**config.mk**
```make
export PLATFORM = ihp-sg13g2
export DESIGN_NAME = mem_arbiter
export DESIGN_NICKNAME = d
export VERILOG_FILES = /design/src/rtl/mem_arbiter_pkg.sv /design/src/rtl/mem_arb_timer.sv /design/src/rtl/mem_arbiter.sv
export SDC_FILE = /design/constraint.sdc
export NUM_CORES = 1
export LEC_CHECK = 0
export BUFFER_PORTS_ARGS = -buffer_cell sg13g2_buf_2
export CAP_MARGIN = 20
export CORE_MARGIN = 20
export CORE_UTILIZATION = 40
export DETAILED_ROUTE_END_ITERATION = 7
export PLACE_DENSITY = 0.68
export SYNTH_ARGS = -nofsm -noshare
export SYNTH_HDL_FRONTEND = slang
export SYNTH_SLANG_ARGS = --single-unit
```
**constraint.sdc**
```tcl
create_clock -name clk -period 1.1 [get_ports clk]
set_input_delay 0.11 -clock clk [delete_from_list [all_inputs] [get_ports clk]]
set_output_delay 0.11 -clock clk [all_outputs]
set_load 0.02 [all_outputs]
```
**src/rtl/mem_arbiter_pkg.sv**
```systemverilog
`default_nettype none
// ============================================================================
// Module  : mem_arbiter_pkg
// Brief   : Shared encodings and helpers for the IF/DM memory-port arbiter.
// Revision: 1.0 - initial release
// ============================================================================
package mem_arbiter_pkg;

    typedef enum logic [1:0] {
        ARB_IDLE = 2'd0,
        ARB_BUSY = 2'd1,
        ARB_DONE = 2'd2
    } arbState_t;

    localparam logic ARB_OWN_IF = 1'b0;
    localparam logic ARB_OWN_DM = 1'b1;

    localparam int STREAK_W = 4;
    localparam int TIMER_W  = 8;

    function automatic logic [STREAK_W-1:0] satInc(
        input logic [STREAK_W-1:0] value,
        input logic [STREAK_W-1:0] limit
    );
        return (value >= limit) ? limit : value + STREAK_W'(1);
    endfunction

endpackage
`default_nettype wire

```
**src/rtl/mem_arb_timer.sv**
```systemverilog
`default_nettype none
// ============================================================================
// Module  : mem_arb_timer
// Brief   : Access timeout counter; expired flags the last allowed BUSY cycle.
// Revision: 1.0 - initial release
// ============================================================================
module mem_arb_timer
    import mem_arbiter_pkg::*;
#(
    parameter int TIMEOUT = 64
) (
    input  logic clk,
    input  logic rst,
    input  logic clear,
    input  logic en,
    output logic expired
);

    localparam logic [TIMER_W-1:0] c_lastCount = TIMER_W'(TIMEOUT - 1);

    logic [TIMER_W-1:0] r_count;

    // Holds at the last count so a stalled FSM never wraps back to zero.
    always_ff @(posedge clk or negedge rst) begin
        if (!rst) begin
            r_count <= '0;
        end else if (clear) begin
            r_count <= '0;
        end else if (en && (r_count != c_lastCount)) begin
            r_count <= r_count + TIMER_W'(1);
        end
    end

    assign expired = en && (r_count == c_lastCount);

endmodule
`default_nettype wire

```
**src/rtl/mem_arbiter.sv**
```systemverilog
`default_nettype none
// ============================================================================
// Module  : mem_arbiter
// Brief   : IF/DM arbiter for one ack-based external memory port, DM priority
//           with a bounded DM streak and a per-access timeout.
// Revision: 1.0 - initial release
// ============================================================================
module mem_arbiter
    import mem_arbiter_pkg::*;
#(
    parameter int ADDR_W        = 32,
    parameter int DATA_W        = 32,
    parameter int MAX_DM_STREAK = 4,
    parameter int TIMEOUT       = 64
) (
    input  logic              clk,
    input  logic              rst,
    input  logic              if_req,
    input  logic [ADDR_W-1:0] if_addr,
    output logic              if_valid,
    output logic [DATA_W-1:0] if_rdata,
    output logic              if_err,
    output logic              if_stall,
    input  logic              dm_req,
    input  logic              dm_we,
    input  logic [ADDR_W-1:0] dm_addr,
    input  logic [DATA_W-1:0] dm_wdata,
    output logic              dm_valid,
    output logic              dm_err,
    output logic [DATA_W-1:0] dm_rdata,
    output logic              dm_stall,
    output logic              ext_req,
    output logic              ext_we,
    output logic [ADDR_W-1:0] ext_addr,
    output logic [DATA_W-1:0] ext_wdata,
    input  logic              ext_ack,
    input  logic [DATA_W-1:0] ext_rdata
);

    localparam logic [STREAK_W-1:0] c_maxStreak = STREAK_W'(MAX_DM_STREAK);

    arbState_t           r_state;
    arbState_t           w_stateNext;
    logic                r_owner;
    logic [STREAK_W-1:0] r_streak;
    logic                w_grant;
    logic                w_grantDm;
    logic                w_finish;
    logic                w_expired;
    logic                w_timerEn;
    logic [DATA_W-1:0]   w_capData;
    logic                w_timedOut;

    logic                r_extReq;
    logic                r_extWe;
    logic [ADDR_W-1:0]   r_extAddr;
    logic [DATA_W-1:0]   r_extWdata;
    logic                r_ifValid;
    logic                r_ifErr;
    logic [DATA_W-1:0]   r_ifRdata;
    logic                r_dmValid;
    logic                r_dmErr;
    logic [DATA_W-1:0]   r_dmRdata;

    always_comb begin
        w_stateNext = r_state;
        w_grant     = 1'b0;
        w_grantDm   = 1'b0;
        w_finish    = 1'b0;
        case (r_state)
            ARB_IDLE: begin
                if (if_req || dm_req) begin
                    w_grant     = 1'b1;
                    w_grantDm   = dm_req && !(if_req && (r_streak == c_maxStreak));
                    w_stateNext = ARB_BUSY;
                end
            end
            ARB_BUSY: begin
                if (ext_ack || w_expired) begin
                    w_finish    = 1'b1;
                    w_stateNext = ARB_DONE;
                end
            end
            ARB_DONE: w_stateNext = ARB_IDLE;
            default:  w_stateNext = ARB_IDLE;
        endcase
    end

    always_ff @(posedge clk or negedge rst) begin
        if (!rst) begin
            r_state <= ARB_IDLE;
        end else begin
            r_state <= w_stateNext;
        end
    end

    assign w_timerEn  = (r_state == ARB_BUSY);
    // An ack wins over a simultaneous expiry; writes never return data.
    assign w_timedOut = !ext_ack;
    assign w_capData  = (ext_ack && !r_extWe) ? ext_rdata : '0;

    mem_arb_timer #(
        .TIMEOUT (TIMEOUT)
    ) u_timer (
        .clk     (clk),
        .rst     (rst),
        .clear   (w_grant),
        .en      (w_timerEn),
        .expired (w_expired)
    );

    always_ff @(posedge clk or negedge rst) begin
        if (!rst) begin
            r_owner    <= ARB_OWN_IF;
            r_streak   <= '0;
            r_extReq   <= 1'b0;
            r_extWe    <= 1'b0;
            r_extAddr  <= '0;
            r_extWdata <= '0;
            r_ifValid  <= 1'b0;
            r_ifErr    <= 1'b0;
            r_ifRdata  <= '0;
            r_dmValid  <= 1'b0;
            r_dmErr    <= 1'b0;
            r_dmRdata  <= '0;
        end else begin
            r_ifValid <= 1'b0;
            r_ifErr   <= 1'b0;
            r_ifRdata <= '0;
            r_dmValid <= 1'b0;
            r_dmErr   <= 1'b0;
            r_dmRdata <= '0;
            if (w_grant) begin
                r_owner    <= w_grantDm ? ARB_OWN_DM : ARB_OWN_IF;
                r_extReq   <= 1'b1;
                r_extWe    <= w_grantDm && dm_we;
                r_extAddr  <= w_grantDm ? dm_addr : if_addr;
                r_extWdata <= w_grantDm ? dm_wdata : '0;
                r_streak   <= (w_grantDm && if_req) ? satInc(r_streak, c_maxStreak) : '0;
            end
            if (w_finish) begin
                r_extReq <= 1'b0;
                if (r_owner == ARB_OWN_DM) begin
                    r_dmValid <= 1'b1;
                    r_dmErr   <= w_timedOut;
                    r_dmRdata <= w_capData;
                end else begin
                    r_ifValid <= 1'b1;
                    r_ifErr   <= w_timedOut;
                    r_ifRdata <= w_capData;
                end
            end
        end
    end

    assign ext_req   = r_extReq;
    assign ext_we    = r_extWe;
    assign ext_addr  = r_extAddr;
    assign ext_wdata = r_extWdata;

    assign if_valid  = r_ifValid;
    assign if_err    = r_ifErr;
    assign if_rdata  = r_ifRdata;
    assign dm_valid  = r_dmValid;
    assign dm_err    = r_dmErr;
    assign dm_rdata  = r_dmRdata;

    assign if_stall  = if_req & ~r_ifValid;
    assign dm_stall  = dm_req & ~r_dmValid;

endmodule
`default_nettype wire

```
==> impl_metrics.csv <==
group,metric,value,unit
run_status,status,"finished with violations",
run_status,failed_checks,"fanout limit",
yosys,synth_top_area_cell,"dfrbpq_1",
worst_setup_path,cp_common_cell,"buf_8",
route,routedWlPerCell,28.6,um
grt,grt_usage,8.97,%
grt,grt_first_pass_wirelength,44700,um
die,tapCellCount,0,
route,wl_metal3,13700,um
yosys,synth_cell_type_count,33,
power,power_leakage,828,nW
timing,fin_ws,0.0473,ns
clock_tree,cts_sinks,148,
place,place_ws,-0.0583,ns
clock_tree,clkTransAtPathRegs,0.03,ns
worst_setup_path,cp_slowest_cell,"dfrbpq_2",
place,place.gp.congestion,0.607,
cells_and_area,utilization,62.8,%
route,vias_per_cell,5.46,
grt,grt_pass1_vias,5996,
die,die_y,209,um
cells_and_area,seq_area,7250,um^2
cells_and_area,fillers,1318,
grt,grt_max_degree,17,
worst_setup_path,cp.arrival,1.29,ns
worst_setup_path,cp_cell_sequence,"buf_8, nor2b_2, buf_8, nand4_1, or3_1, a21oi_2",
worst_setup_path,path_max_fanout,4,
cells_and_area,multi_input_area,3400,um^2
clock_tree,cts_buffers,49,
timing,relSlewSlack,90.8,%
cells_and_area,area_growth,53.8,%
worst_setup_path,crit_path_start_kind,"flop",
cells_and_area,fin_cells,1057,
cells_and_area,layout-drive-gt1-share,36.0,%
worst_setup_path,crit_path_max_incr_delay,0.20,ns
route,detailroute.via_count,5773,
clock_tree,cts_root_buf,"buf_8",
die,die_area,43800,um^2
timing,fmax,0.950,GHz
route,wl_metal2,15800,um
yosys,netlist_area,11500,um^2
place,place_inst,890,
grt,overflow,0,
timing,fin_crit,1.05,ns
power,seqPwrFrac,46.1,%
route,drt.antenna.violating_nets,0,
worst_setup_path,cp_top_family,"simple AND/OR/NAND/NOR gates",
clock_tree,insertion_delay,0.37,ns
worst_hold_path,min_path_type,"input pin to flop",
die,dieWidth,209,um
cells_and_area,nets,1181,
power,powerDensity,1210,nW/um^2
yosys,ys_seq_area_share,63.2,%
yosys,synth_nets,697,
yosys,yosysWarningCount,1,
die,rows,44,
worst_setup_path,cp-startpoint,"r_state[0]$_DFFE_PN0P_",
yosys,ys.flop_type,"dfrbpq_1",
place,dp_hpwl,21900,um
route,drt-pass1-iter-count,4,
power,ir_worst_vdd,14.6,mV
worst_setup_path,path_class,"flop to flop",
route,dr_wl_metal4,727,um
die,num_io_pins,270,
yosys,yosysTopAreaCellShare,63.2,%
worst_setup_path,crit_buf_inv,2,
cells_and_area,final_cell_area,17600,um^2
cells_and_area,layout_common_cells,"buf_2, dfrbpq_1, and2_1",
clock_tree,htree_levels,5,
clock_tree,clockBufferDepth,3,
clock_tree,cts_tree,"built",
timing,timing.final.crit_share,95.7,%
yosys,postSynthCellCount,563,
grt,antenna_found_initial,0,
timing,setup_viol,0,
yosys,synth.area.top_cells,"dfrbpq_1, and2_1, a21o_1",
worst_setup_path,crit_path_end_kind,"flop",
die,core,28100,um^2
route,drt_iter0_drc,216,
worst_setup_path,crit_required,1.34,ns
timing,hold_violations,0,
power,power.internal,0.0162,W
yosys,synth_area_per_cell,20.4,um^2
cells_and_area,final_common_cell,"buf_2",
power,comb_power_share,24.8,%
power,switchingPower,0.00519,W
timing,fin_skew,0.00907,ns
worst_hold_path,hold_start,"if_req",
timing,drv_fanout,1,
timing,drv_slew,0,
place,port_buffers,269,
route,routed_wl,30200,um
yosys,synth_seq_cells,148,
worst_setup_path,worstReg2RegStart,"r_state[0]$_DFFE_PN0P_",
timing,worst_pin_slew,0.231,ns
power,power_frac_clock,29.1,%
die,start_util,40.8,%
route,drcViolationCount,0,
run,drv_cap,0,
timing,rsz0062_at_grt,"true",
power,switching_share,24.3,%
cells_and_area,antenna_cells,0,
place,dpl_cell_area,14200,um^2
[final cells by class]
cell class / count / area share [%]
flip-flops and latches: 148 / 41.1
repair buffers: 480 / 29.6
clock inverters: 12 / 0.370
multi-input cells: 331 / 19.3
inverters: 37 / 1.14
clock buffers: 49 / 8.52
[cell usage after synthesis (3+ instances only)]
library cell,number
dfrbpq_1,148
and2_1,101
a21oi_1,39
a21o_1,37
inv_1,37
o21ai_1,35
and3_1,33
a22oi_1,32
buf_2,18
buf_8,12
buf_4,10
nand2_1,8
nor2_1,8
buf_1,7
nor2b_1,6
nor3_1,5
nand3_1,4
nand4_1,3
or2_1,3
[final timing paths]
check | end | slack, ns | cells after the start
max | u_timer.r_count[3]$_DFFE_PN0P_ | 0.05 | 6
min | r_streak[2]$_DFFE_PN0P_ | 0.03 | 4
max reg2reg | u_timer.r_count[3]$_DFFE_PN0P_ | 0.05 | 6
min reg2reg | ext_addr[10]$_DFFE_PN0P_ | 0.30 | 2
max in group asynchronous | ext_wdata[14]$_DFFE_PN0P_ | 0.27 | 4
min in group asynchronous | if_rdata[7]$_DFF_PN0_ | 0.39 | 2
[worst register-to-register path, stage delays in order (launching register included)]
cell      delay, ns
dfrbpq_2       0.20
buf_8          0.08
nor2b_2        0.14
buf_8          0.10
nand4_1        0.16
or3_1          0.19
a21oi_2        0.05
[power groups by stage]
stage / Sequential (W) / Clock [W] / Combinational, W
floorplan: 0.0105 / 0 / 0.00221
global placement: 0.00984 / 0 / 0.00479
detailed placement: 0.00986 / 0 / 0.00485
CTS: 0.00983 / 0.00628 / 0.00508
global route: 0.00996 / 0.00654 / 0.00575
finish: 0.00985 / 0.00620 / 0.00530
[state kept, by name, indices dropped and copies added, names as in the netlist]
register	cells
dm_err	1
dm_rdata	32
dm_valid	1
ext_addr	32
ext_req	1
ext_wdata	32
ext_we	1
if_err	1
if_rdata	32
if_valid	1
r_owner	1
r_state	2
r_streak	3
u_timer.r_count	8
[stage by stage]
| step | hold slack, ns | power (W) | setup TNS, ns |
|---|---|---|---|
| finish | 0.0263 | 0.0214 | 0 |
| global route | 0.0172 | 0.0223 | -0.0460 |
| CTS | 0.0179 | 0.0212 | 0 |
| detailed placement | 0.266 | 0.0147 | -0.385 |
| global placement | 0.267 | 0.0146 | 0 |
| floorplan | 0.197 | 0.0127 | 0 |
[layer usage]
layer | global-route usage [%] | share of wire (%)
Metal5 | 0 | 0.053
Metal4 | 0 | 2.4
Metal3 | 14.3 | 45
Metal2 | 22.5 | 52
[logic make-up after synthesis]
logic type	Yosys count	share of synthesized area [%]
and+or+nand+nor	183	15.8
DFF	148	63.2
AOI/OAI and AO/OA	145	13.2
buffers and inverters	84	7.35
muxes	2	0.316
xor gates and xnor gates	1	0.126
[timing repair]
item | CTS | global route
pin swaps | 1 | 3
setup buffers | 2 | 5
endpoints found under the setup margin | 8 | 88
hold buffers | 98 | 1
resized for setup | 0 | 30
hold endpoints to repair | 131 | 1
Note: power is estimated with default switching activity, not from simulation.
